<file path="config.mk">
export PLATFORM = asap7
export DESIGN_NAME = timer_bank
export DESIGN_NICKNAME = d
export VERILOG_FILES = /design/src/rtl/timer_bank.sv
export SDC_FILE = /design/constraint.sdc
export NUM_CORES = 1
export LEC_CHECK = 0
export BUFFER_PORTS_ARGS = -buffer_cell BUFx2_ASAP7_75t_R
export CAP_MARGIN = 15
export CORE_ASPECT_RATIO = 1.1
export CORE_MARGIN = 1
export CORE_UTILIZATION = 53
export CORNER = TC
export DETAILED_ROUTE_END_ITERATION = 6
export PLACE_DENSITY = 0.83
export SLEW_MARGIN = 15
export SYNTH_ARGS = -nofsm -noshare
export SYNTH_HDL_FRONTEND = slang
export SYNTH_SLANG_ARGS = --single-unit
</file>
<file path="constraint.sdc">
# times in ps, capacitances in fF
create_clock -name axi_clk -period 590 [get_ports axi_clk]
set_input_delay 118 -clock axi_clk [delete_from_list [all_inputs] [get_ports axi_clk]]
set_output_delay 118 -clock axi_clk [all_outputs]
set_load 1 [all_outputs]
</file>
<file path="src/rtl/timer_bank.sv">
// timer_bank: NUM_CH independent prescaled up-counters with compare match, periodic/one-shot mode and sticky interrupts
// Ports: axi_clk/rst_n clock and async active-low reset; enable/clear/one_shot/irq_en/irq_clear per-channel controls;
// prescaler/compare packed per channel; counter/match_pulse/irq_status/done per-channel state; irq combined interrupt.
module timer_bank #(
    parameter int NUM_CH    = 4,
    parameter int WIDTH     = 32,
    parameter int PSC_WIDTH = 16
) (
    input  logic                        axi_clk,
    input  logic                        rst_n,
    input  logic [NUM_CH-1:0]           enable,
    input  logic [NUM_CH-1:0]           clear,
    input  logic [NUM_CH-1:0]           one_shot,
    input  logic [NUM_CH*PSC_WIDTH-1:0] prescaler,
    input  logic [NUM_CH*WIDTH-1:0]     compare,
    input  logic [NUM_CH-1:0]           irq_en,
    input  logic [NUM_CH-1:0]           irq_clear,
    output logic [NUM_CH*WIDTH-1:0]     counter,
    output logic [NUM_CH-1:0]           match_pulse,
    output logic [NUM_CH-1:0]           irq_status,
    output logic [NUM_CH-1:0]           done,
    output logic                        irq
);
    logic [WIDTH-1:0]     cnt_q [NUM_CH];
    logic [PSC_WIDTH-1:0] psc_q [NUM_CH];
    logic [NUM_CH-1:0]    done_q, mp_q, sts_q, run, tick, hit;

    always_comb begin
        run  = '0;
        tick = '0;
        hit  = '0;
        for (int n = 0; n < NUM_CH; n++) begin
            run[n]  = enable[n] & ~clear[n] & ~done_q[n];
            // >= so a prescaler lowered below the running count ticks immediately
            tick[n] = run[n] && (psc_q[n] >= prescaler[n*PSC_WIDTH +: PSC_WIDTH]);
            hit[n]  = tick[n] && (cnt_q[n] == compare[n*WIDTH +: WIDTH]);
        end
    end

    always_ff @(posedge axi_clk or negedge rst_n) begin
        if (!rst_n) begin
            for (int n = 0; n < NUM_CH; n++) begin
                cnt_q[n] <= '0;
                psc_q[n] <= '0;
            end
            done_q <= '0;
            mp_q   <= '0;
            sts_q  <= '0;
        end else begin
            mp_q  <= hit;
            // set wins over a simultaneous clear strobe
            sts_q <= (sts_q & ~irq_clear) | hit;
            for (int n = 0; n < NUM_CH; n++) begin
                if (clear[n]) begin
                    cnt_q[n]  <= '0;
                    psc_q[n]  <= '0;
                    done_q[n] <= 1'b0;
                end else if (run[n]) begin
                    psc_q[n] <= tick[n] ? '0 : psc_q[n] + 1'b1;
                    if (hit[n]) begin
                        cnt_q[n]  <= one_shot[n] ? cnt_q[n] : '0;
                        done_q[n] <= one_shot[n];
                    end else if (tick[n]) begin
                        cnt_q[n] <= cnt_q[n] + 1'b1;
                    end
                end
            end
        end
    end

    for (genvar n = 0; n < NUM_CH; n++) begin : g_cnt
        assign counter[n*WIDTH +: WIDTH] = cnt_q[n];
    end

    assign match_pulse = mp_q;
    assign irq_status  = sts_q;
    assign done        = done_q;
    assign irq         = |(sts_q & irq_en);
endmodule

</file>
======== After elaboration in Yosys (flattened, before gate mapping) ========
Index checks and enable logic that the tools add are counted.
W data, S select, Z words.
word-level totals
  memories ................................ 0
  latch bits .............................. 0
  logic and storage cells ................. 127
  bits of input ports ..................... 214
  memory bits (writable) .................. 0
  register bits after elaboration ......... 204
  ROM bits ................................ 0
operators by class
  divide/modulo/power cells ............... 0
  multipliers ............................. 0
  equal/unequal tests ..................... 8
  reduce and logical (&&, ||, !) cells .... 29
  $lt $le $gt $ge ......................... 4
  bitwise gates (word level) .............. 20
  add/sub/neg operators ................... 8
  muxes and demuxes ....................... 44
  shifts and indexed selects .............. 0
operator list
  operator                 count
  $mux W32                 20
  $mux W16                 12
  $add A32 B1 Y32 const B  4
  $eq A32 B32 Y1           4
  $add A16 B1 Y16 const B  4
  $ge A16 B16 Y1           4
  $reduce_bool A2 Y1       8
  $mux W1                  12
  $ne A3 B3 Y1 const B     4
  $reduce_and A3 Y1        4
  $reduce_bool A3 Y1       4
  $and A1 B1 Y1            8
  $and A4 B4 Y4            2
  $logic_and A1 B1 Y1      8
  $not A1 Y1               8
  $reduce_and A2 Y1        4
  $not A4 Y4               1
  $or A4 B4 Y4             1
  $reduce_or A4 Y1         1

======== Depth between registers and ports, before layout ========
Gate-level depths: netlist (run 1).
  depth in word-level cells ............... 8
  gate-level depth with buffers ........... 11
  depth with buffers taken out ............ 8

======== Worst setup path after synthesis (run 1) ========
OpenSTA, ideal clock, no wires.
  path kind ............................... register to register
  from .................................... register cnt_q (netlist bit counter[0])
  to ...................................... register cnt_q (netlist bit counter[31])
  slack ................................... 94.6 ps
  data required time ...................... 581.3 ps
  path buffers ............................ 3
  data arrival time ....................... 486.7 ps
  stages on the path, launching flop included .. 12
  period minus slack after synthesis ...... 495.4 ps
  path through ............................ DFFASRHQNx1 > BUFx6f > OR4x1 > OR5x1 > BUFx3 > OR4x1 > OR5x1 > BUFx3 > OR3x1 > OR4x1 > OA211x2 > AO221x1
between the ends
  longest elaborated chain between the ends .. 5
  elaborated cells on any way between the ends .. 10
  classes of those cells .................. add/sub (1); eq/ne (2); mux (4); reduce/logical (3)
RTL lines
  what                                               line    source
  start, declared                                    24      logic [WIDTH-1:0] cnt_q [NUM_CH];
  start signal, assigned by index                    61      cnt_q[n] <= one_shot[n] ? cnt_q[n] : '0;
  start signal, assigned by index                    64      cnt_q[n] <= cnt_q[n] + 1'b1;
  $add A32 B1 Y32 or $eq A32 B32 Y1 (tied branches)  64, 36
  $mux W32 or $logic_and A1 B1 Y1 (tied branches)    63, 36
  $mux W32                                           60      if (hit[n]) begin
  $mux W32                                           58      end else if (run[n]) begin
  $mux W32                                           54      if (clear[n]) begin
Parallel ways exist; a longest one is shown, timed or not. The select of a mux whose other input is x is not followed.
A chain may end at the register's enable or synchronous reset.

======== Final worst setup path (run 1) ========
Same ends and word-level chain as after synthesis.

==> results of run 1 <==
## routing by layer
| layer | wire length [µm] | global-route usage | up-vias |
|---|---|---|---|
| M4 | 735 | 0.0417 | 232 |
| M7 | 0 | 0 | - |
| M1 | - | - | 6296 |
| M6 | 0 | 0 | 0 |
| M2 | 1640 | 0.281 | 9235 |
| M5 | 226 | 0.0363 | 0 |
| M3 | 2520 | 0.256 | 1426 |
## cell usage after synthesis, types with 5 or more instances
cell | instances | area share
AND2x2 | 50 | 0.021
AND3x1 | 99 | 0.041
OR2x2 | 56 | 0.023
OR4x1 | 49 | 0.024
OA21x2 | 29 | 0.014
XOR2x2 | 153 | 0.12
XNOR2x2 | 31 | 0.024
NOR2x1 | 54 | 0.023
NAND2x1 | 51 | 0.021
AOI21x1 | 41 | 0.023
AO22x1 | 11 | 0.0069
DFFASRHQNx1 | 204 | 0.37
OA211x2 | 18 | 0.010
OAI22x1 | 5 | 0.0035
AND5x1 | 20 | 0.011
BUFx2 | 51 | 0.018
NOR3x1 | 5 | 0.0038
OA22x2 | 14 | 0.0097
OR5x1 | 19 | 0.011
AO221x1 | 19 | 0.013
AO21x1 | 134 | 0.056
MAJx2 | 14 | 0.0088
INVx1 | 186 | 0.039
AO32x1 | 18 | 0.010
OAI21x1 | 31 | 0.017
AND4x1 | 64 | 0.031
OR3x1 | 96 | 0.040
## report_power, final
| group | switching [µW] | leakage, µW | internal [µW] | total (µW) |
|---|---|---|---|---|
| sequential | 4.98 | 0.0287 | 227 | 232 |
| clock | 153 | 0.0107 | 250 | 403 |
| combinational | 59.8 | 0.155 | 60.1 | 120 |
| total | 218 | 0.195 | 537 | 755 |
## worst max-delay path, cell delays in order, from the launching register on
cell and delay, ps:
DFFASRHQNx1 84, OR4x1 58, OR5x1 73, OR4x1 60
OR5x1 74, OR3x1 48, OR4x1 55, OA211x2 39
AO221x1 31
## worst paths after layout
check	start	to	slack (ps)
min in group asynchronous	rst_n	psc_q[23]	31
max in group asynchronous	rst_n	counter[20]	402
min	irq_clear[0]	irq_status[0]	29
min reg2reg	psc_q[15]	psc_q[15]	68
max	counter[0]	counter[31]	54
max reg2reg	counter[0]	counter[31]	54
## metrics by stage
stage	cells	worst slack [ps]	hold WS [ps]	util
floorplan	1741	94.6	54.9	-
global placement	2204	74.9	67.7	0.634
detailed placement	2204	65.2	68.7	0.634
CTS	2252	60.3	24.7	0.654
global route	2252	47.1	21.9	0.654
finish	2252	53.6	28.7	0.654
## layout make-up
class | count | share of cell area
clock buffer | 46 | 0.0304
sequential | 204 | 0.305
multi-input combinational | 1093 | 0.473
inverter | 186 | 0.0321
timing repair buffer | 365 | 0.106
clock inverter | 2 | 0.000690
tap | 152 | 0.0175
tie | 204 | 0.0352
## flip-flops by register name (all words and copies together) (netlist names)
signal	flops
counter	128
psc_q	64
done	4
irq_status	4
match_pulse	4
## kinds of logic (layout without fill, tap and decap cells)
group           Yosys count  after routing  share of synthesized area
other cells               1            204                   0.000209
flops                   204            204                      0.369
buf+inv                 240            599                     0.0581
fa+ha+maj                14             14                    0.00876
compound gates          330            330                      0.172
xor+xnor                184            184                      0.141
simple gates            565            565                      0.252
==> run_results.csv, run 1 <==
group,metric,value,unit
outcome,status,"finished clean",
final_layout,multi_input_area,120,µm²
final_layout,fillers,1951,
pwr,power_density,2980,mW/mm²
clock_network,root_buffer,"BUFx4",
setup_path,worstSetupStartpointType,"register",
routing,ant_nets,0,
routing,wl,5120,µm
setup_path,reg2reg_depth,8,
yosys,ys_seq_area_frac,0.369,
final_layout,area_delta_synth_final,21.0,%
clock_network,cts.sinks,204,
routing,vias,17200,
setup_path,worstSetupPathType,"reg2reg",
timing,drv_slew,0,
timing,finalSetupTns,0,ps
timing,worst_pin_slew,205,ps
min_path,min_path_cells,2,
final_layout,n_antenna_cell,0,
clock_network,clock_path_buffers,3,
yosys,async_flop_share,1.00,
yosys,ys.flop_type,"DFFASRHQNx1",
routing,wire_per_inst,2.27,µm
yosys,syn_area_per_cell,0.136,µm²
floorplanning,core_area,388,µm²
yosys,netlist_area,210,µm²
floorplanning,die_area,479,µm²
yosys,syn-instance-count,1538,
routing,drt_iter0_drc,451,
setup_path,path_max_fanout,7,
clock_network,postCtsSetupBuffers,0,
setup_path,required,680,ps
global_route,grt_pass1_vias,15800,
min_path,hp-class,"in2reg",
clock_network,postCtsHoldBufs,0,
job,maxCapViolCount,0,
final_layout,register_area,77.3,µm²
placed_design,place.detailed.hpwl,4080,µm
timing,min_period_over_period,0.909,
routing,vias_per_cell,7.63,
timing,fin_skew,7.22,ps
final_layout,final_cell_area,254,µm²
floorplanning,rows,76,
timing,slew_headroom,0.358,
placed_design,placed_cell_area,246,µm²
clock_network,cts_tree,"done",
floorplanning,io_pins,355,
clock_network,clk_pin_slew,16,ps
final_layout,layout-drive-gt1-share,0.372,
pwr,p_leak,0.195,µW
global_route,grt_pass1_wl,7950,µm
timing,final-hold-violation-count,0,
pwr,vdd.ir_drop.worst,1.50,mV
final_layout,final_cell_mix,"BUFx2 (355), DFFASRHQNx1 (204), TIEHIx1 (204)",
final_layout,final_common_cell,"BUFx2",
setup_path,arrival,627,ps
routing,firstDrtPassIters,4,
final_layout,fin_nets,2294,
placed_design,portBuffers,354,
global_route,grt_max_degree,82,
pwr,p_total,755,µW
clock_network,cts_max_level,1,
yosys,synth.distinct_cells,35,
placed_design,gp_congestion,0.594,
clock_network,cts_resized,0,
clock_network,clkLatencyLatePin,100,ps
setup_path,cp-end-kind,"register",
floorplanning,initial_core_util,0.540,
global_route,track_usage,0.125,
routing,drc_errors,0,
clock_network,cts_buffers,26,
timing,fin_crit,536,ps
global_route,gr-total-overflow,0,
yosys,ys_ff_latch,204,
timing,fmax,1860,MHz
yosys,ys_warn_count,1,
timing,setup_viol,0,
floorplanning,dieHeight,22.9,µm
timing,rsz0062_at_grt,"false",
floorplanning,dieWidth,21.0,µm
Note: power is estimated with default switching activity, not from simulation.
==> inputs of run 2 (changes only) <==
Settings changed: CORE_ASPECT_RATIO 1.1 to not set.
==> run 2 against run 1 <==
  * Via count grew 1.3%
  * Critical path depth is the same
  * Final cell count shrank 0.18%
  * Clock power shrank 4%
  * Fmax grew 0.16%
  * Sequential share of layout area is essentially flat
==> run_results.csv, run 2 (synthesized netlist as in run 1, its figures left out) <==
group,metric,value,unit
outcome,status,"finished clean",
timing,setup_viol,0,
final_layout,fillers,1956,
routing,wl,5290,µm
timing,fin_crit,536,ps
floorplanning,die_area,479,µm²
pwr,power_density,2910,mW/mm²
clock_network,postCtsSetupBuffers,0,
floorplanning,io_pins,355,
routing,drt_iter0_drc,482,
pwr,p_leak,0.195,µW
setup_path,arrival,626,ps
setup_path,cp-end-kind,"register",
final_layout,fin_nets,2296,
setup_path,timing.rr.start,"counter[0]",
pwr,comb_power_share,0.165,
final_layout,n_antenna_cell,0,
timing,fmax,1870,MHz
setup_path,worstSetupStartpointType,"register",
placed_design,place_inst,2199,
clock_network,clk_pin_slew,16,ps
final_layout,area_delta_synth_final,21.0,%
routing,firstDrtPassIters,4,
floorplanning,initial_core_util,0.537,
global_route,grt_pass1_vias,16000,
placed_design,gp_congestion,0.626,
routing,wire_per_inst,2.35,µm
global_route,gr-total-overflow,0,
timing,drv_slew,0,
routing,dr_wl_m4,770,µm
pwr,power.internal,516,µW
clock_network,postCtsHoldBufs,0,
routing,vias,17400,
routing,ant_nets,0,
setup_path,path_max_fanout,7,
clock_network,root_buffer,"BUFx4",
pwr,pwr-share-seq,0.314,
routing,drc_errors,0,
final_layout,instances_no_fill,2248,
placed_design,portBuffers,354,
setup_path,reg2reg_depth,8,
placed_design,preCtsSetupSlack,63.8,ps
floorplanning,core_area,391,µm²
clock_network,cts_buffers,26,
job,maxCapViolCount,0,
final_layout,final_cell_mix,"BUFx2 (358), DFFASRHQNx1 (204), TIEHIx1 (204)",
clock_network,cts_max_level,1,
global_route,grt_pass1_wl,8100,µm
timing,rsz0062_at_grt,"false",
clock_network,clock_path_buffers,3,
timing,worst_pin_slew,143,ps
timing,slew_headroom,0.553,
clock_network,clkLatencyLatePin,100,ps
final_layout,largest_reg_flops,128,
setup_path,r2r_end,"counter[31]",
timing,whs,24.7,ps
floorplanning,rows,73,
clock_network,cts_tree,"done",
routing,vias_per_cell,7.75,
timing,fin_skew,7.59,ps
global_route,grt_max_degree,97,
floorplanning,dieWidth,21.9,µm
timing,finalSetupTns,0,ps
final_layout,layout-drive-gt1-share,0.373,
pwr,power_frac_clock,0.521,
setup_path,r2r_slack,54,ps
global_route,track_usage,0.128,
timing,min_period_over_period,0.908,
clock_network,cts_resized,0,
floorplanning,dieHeight,21.9,µm
min_path,hp-class,"in2async",
pwr,vdd.ir_drop.worst,1.42,mV
routing,m2_length,1750,µm
placed_design,place.detailed.hpwl,4200,µm
routing,dr_wl_m3,2550,µm
setup_path,worstSetupPathType,"reg2reg",
clock_network,cts.sinks,204,
timing,layout_setup_ws,54.4,ps
timing,final-hold-violation-count,0,
pwr,swShare,0.301,
setup_path,required,681,ps
pwr,p_sw,222,µW
final_layout,final_common_cell,"BUFx2",
[run 2: layout make-up]
class | count | area [µm²] | share of cell area
well taps | 146 | 4.26 | 0.0168
clock inverters | 4 | 0.306 | 0.00121
tie cells | 204 | 8.92 | 0.0352
multi-input cells | 1093 | 120 | 0.474
repair buffers | 367 | 27.5 | 0.108
inverters | 186 | 8.14 | 0.0321
clock buffers | 44 | 7.06 | 0.0278
flip-flops and latches | 204 | 77.3 | 0.305
[run 2: worst max-delay path by stage]
stage                              to  slack [ps]  cells past startpoint        start
after CTS                 counter[31]          61                      8   counter[0]
after floorplan           counter[31]          95                     11   counter[0]
final                     counter[31]          54                      8   counter[0]
after detailed placement  counter[36]          64                     10  compare[54]
after global placement    counter[36]          68                     10  compare[54]
after global routing      counter[31]          48                      8   counter[0]
[run 2: routing by layer]
metal | global-route usage | vias up | part of all wire
M7 | 0 | - | 0
M6 | 0 | 0 | 0
M5 | 0.0313 | 0 | 0.041
M4 | 0.0437 | 238 | 0.15
M3 | 0.257 | 1496 | 0.48
M2 | 0.296 | 9384 | 0.33
M1 | - | 6300 | -
[run 2: critical path, stage by stage (launching register included)]
cell and delay [ps]:
DFFASRHQNx1 82, OR4x1 59, OR5x1 74, OR4x1 60
OR5x1 75, OR3x1 48, OR4x1 55, OA211x2 39
AO221x1 31
[run 2: power by group through the flow]
stage                     sequential (µW)  combinational [µW]  clock [µW]
after CTS                             232                 120         387
after global routing                  232                 127         402
after detailed placement              238                 120           0
after floorplan                       236                74.1           0
after global placement                238                 118           0
final                                 232                 122         385
[run 2: per-stage QoR]
stage	util	area, µm²	power [µW]
final	0.649	254	739
after global routing	0.649	254	761
after detailed placement	0.629	246	357
after CTS	0.648	253	739
after global placement	0.629	246	356
after floorplan	-	218	310
==> inputs of run 3 (changes only) <==
Settings changed: PLACE_DENSITY 0.83 to not set, PLACE_DENSITY_LB_ADDON set to 0.1.
Clock period 590 ps to 562 ps, I/O delays scaled along.
==> run 3 against run 2 <==
  * Flip-flop and latch count stayed put
  * Combinational power is 3% higher
  * Sequential share of layout area is 0.067 points higher
  * Critical path type unchanged
==> run_results.csv, run 3 (synthesized netlist as in run 1, its figures left out) <==
group,metric,value,unit
timing,min_period_over_period,0.905,
final_layout,fillers,2177,
floorplanning,rows,73,
routing,vias_per_cell,7.65,
final_layout,final_cell_mix,"BUFx2 (359), DFFASRHQNx1 (204), TIEHIx1 (204)",
floorplanning,dieHeight,21.9,µm
setup_path,cp_slowest_cell,"DFFASRHQNx1",
routing,wl,5150,µm
setup_path,path_max_fanout,7,
global_route,grt_max_degree,105,
clock_network,cts_resized,0,
global_route,grt_pass1_wl,7910,µm
pwr,vdd.ir_drop.worst,1.68,mV
timing,whs,18.9,ps
routing,drc_errors,0,
clock_network,root_buffer,"BUFx4",
timing,fmax,1970,MHz
pwr,power_density,2990,mW/mm²
timing,drv_slew,0,
setup_path,cp-end-kind,"register",
final_layout,fin_nets,2297,
placed_design,portBuffers,354,
global_route,grt_pass1_vias,15700,
timing,fin_skew,8.09,ps
setup_path,crit_buf_inv,0,
floorplanning,core_area,391,µm²
final_layout,area_delta_synth_final,20.7,%
clock_network,cts_max_level,1,
routing,dr_wl_m3,2520,µm
setup_path,max_stage_delay,81,ps
clock_network,clk_pin_slew,15,ps
routing,ant_nets,0,
routing,m2_length,1800,µm
setup_path,required,652,ps
timing,fin_crit,509,ps
floorplanning,die_area,479,µm²
clock_network,cts.sinks,204,
final_layout,n_antenna_cell,0,
floorplanning,dieWidth,21.9,µm
final_layout,largest_reg_flops,128,
timing,rsz0062_at_grt,"false",
final_layout,layout-drive-gt1-share,0.372,
placed_design,gp_congestion,0.618,
placed_design,place.detailed.hpwl,4040,µm
clock_network,cts_tree,"done",
setup_path,worstSetupStartpointType,"register",
timing,final-hold-violation-count,0,
pwr,p_leak,0.194,µW
clock_network,postCtsHoldBufs,0,
setup_path,arrival,599,ps
setup_path,cpMostUsedCell,"OR4x1",
clock_network,clock_path_buffers,3,
final_layout,final_common_cell,"BUFx2",
timing,finalSetupTns,0,ps
routing,firstDrtPassIters,4,
setup_path,critical-path-top-delay-family,"simple AND/OR/NAND/NOR gates",
setup_path,worstSetupPathType,"reg2reg",
timing,slew_headroom,0.443,
job,maxCapViolCount,0,
floorplanning,initial_core_util,0.537,
setup_path,path_cells,"OR4x1 > OR5x1 > OR4x1 > OR5x1 > OR3x1 > OR4x1 > OA211x2 > AO221x1",
routing,dr_wl_m4,635,µm
global_route,gr-total-overflow,0,
clock_network,cts_buffers,26,
timing,setup_viol,0,
routing,drt_iter0_drc,410,
outcome,status,"finished clean",
timing,worst_pin_slew,178,ps
global_route,track_usage,0.125,
floorplanning,io_pins,355,
routing,wire_per_inst,2.29,µm
min_path,hp-class,"in2async",
clock_network,clkLatencyLatePin,100,ps
clock_network,postCtsSetupBuffers,0,
routing,vias,17200,
-- run 3: per-stage QoR --
stage / cells / setup slack, ps / utilization / power (µW) / area, µm²
after CTS: 2246 / 57.0 / 0.648 / 760 / 253
after floorplan: 1741 / 66.6 / - / 326 / 218
after global routing: 2246 / 47.8 / 0.648 / 781 / 253
final: 2246 / 53.5 / 0.648 / 758 / 253
after detailed placement: 2201 / 60.3 / 0.630 / 374 / 246
after global placement: 2201 / 66.7 / 0.630 / 373 / 246
-- run 3: final timing paths --
| check | from | to | slack [ps] | cells after the start |
|---|---|---|---|---|
| worst max-delay path | counter[0] | counter[31] | 53 | 8 |
| worst min-delay path | rst_n | psc_q[60] | 19 | 1 |
| worst max register to register | counter[0] | counter[31] | 53 | 8 |
| worst min register to register | irq_status[0] | irq_status[0] | 57 | 1 |
| max in group asynchronous | rst_n | psc_q[21] | 403 | 2 |
| min in group axi_clk | irq_clear[0] | irq_status[0] | 25 | 2 |
-- run 3: final cells by class --
type | count | area (µm²) | area share
well taps | 146 | 4.26 | 0.0168
tie cells | 204 | 8.92 | 0.0353
multi-input cells | 1093 | 120 | 0.475
repair buffers | 368 | 27.3 | 0.108
clock inverters | 2 | 0.146 | 0.000576
flip-flops and latches | 204 | 77.3 | 0.306
clock buffers | 43 | 6.81 | 0.0269
inverters | 186 | 8.14 | 0.0322
-- run 3: metal layers --
layer | share of wire | global-route usage
M2 | 0.35 | 0.283
M3 | 0.49 | 0.258
M4 | 0.12 | 0.0416
M5 | 0.037 | 0.0294
M6 | 0 | 0
M7 | 0 | 0
-- run 3: worst reg2reg max path, stage by stage, from the launching register on --
cell         delay, ps
DFFASRHQNx1         81
OR4x1               59
OR5x1               76
OR4x1               62
OR5x1               57
OR3x1               42
OR4x1               54
OA211x2             39
AO221x1             31
-- run 3: where the power goes --
part	leakage, µW	total (µW)	switching (µW)	internal (µW)
registers	0.0287	244	5.31	238
clock network	0.00931	388	159	230
logic	0.156	126	62.2	63.4
total	0.194	758	226	531
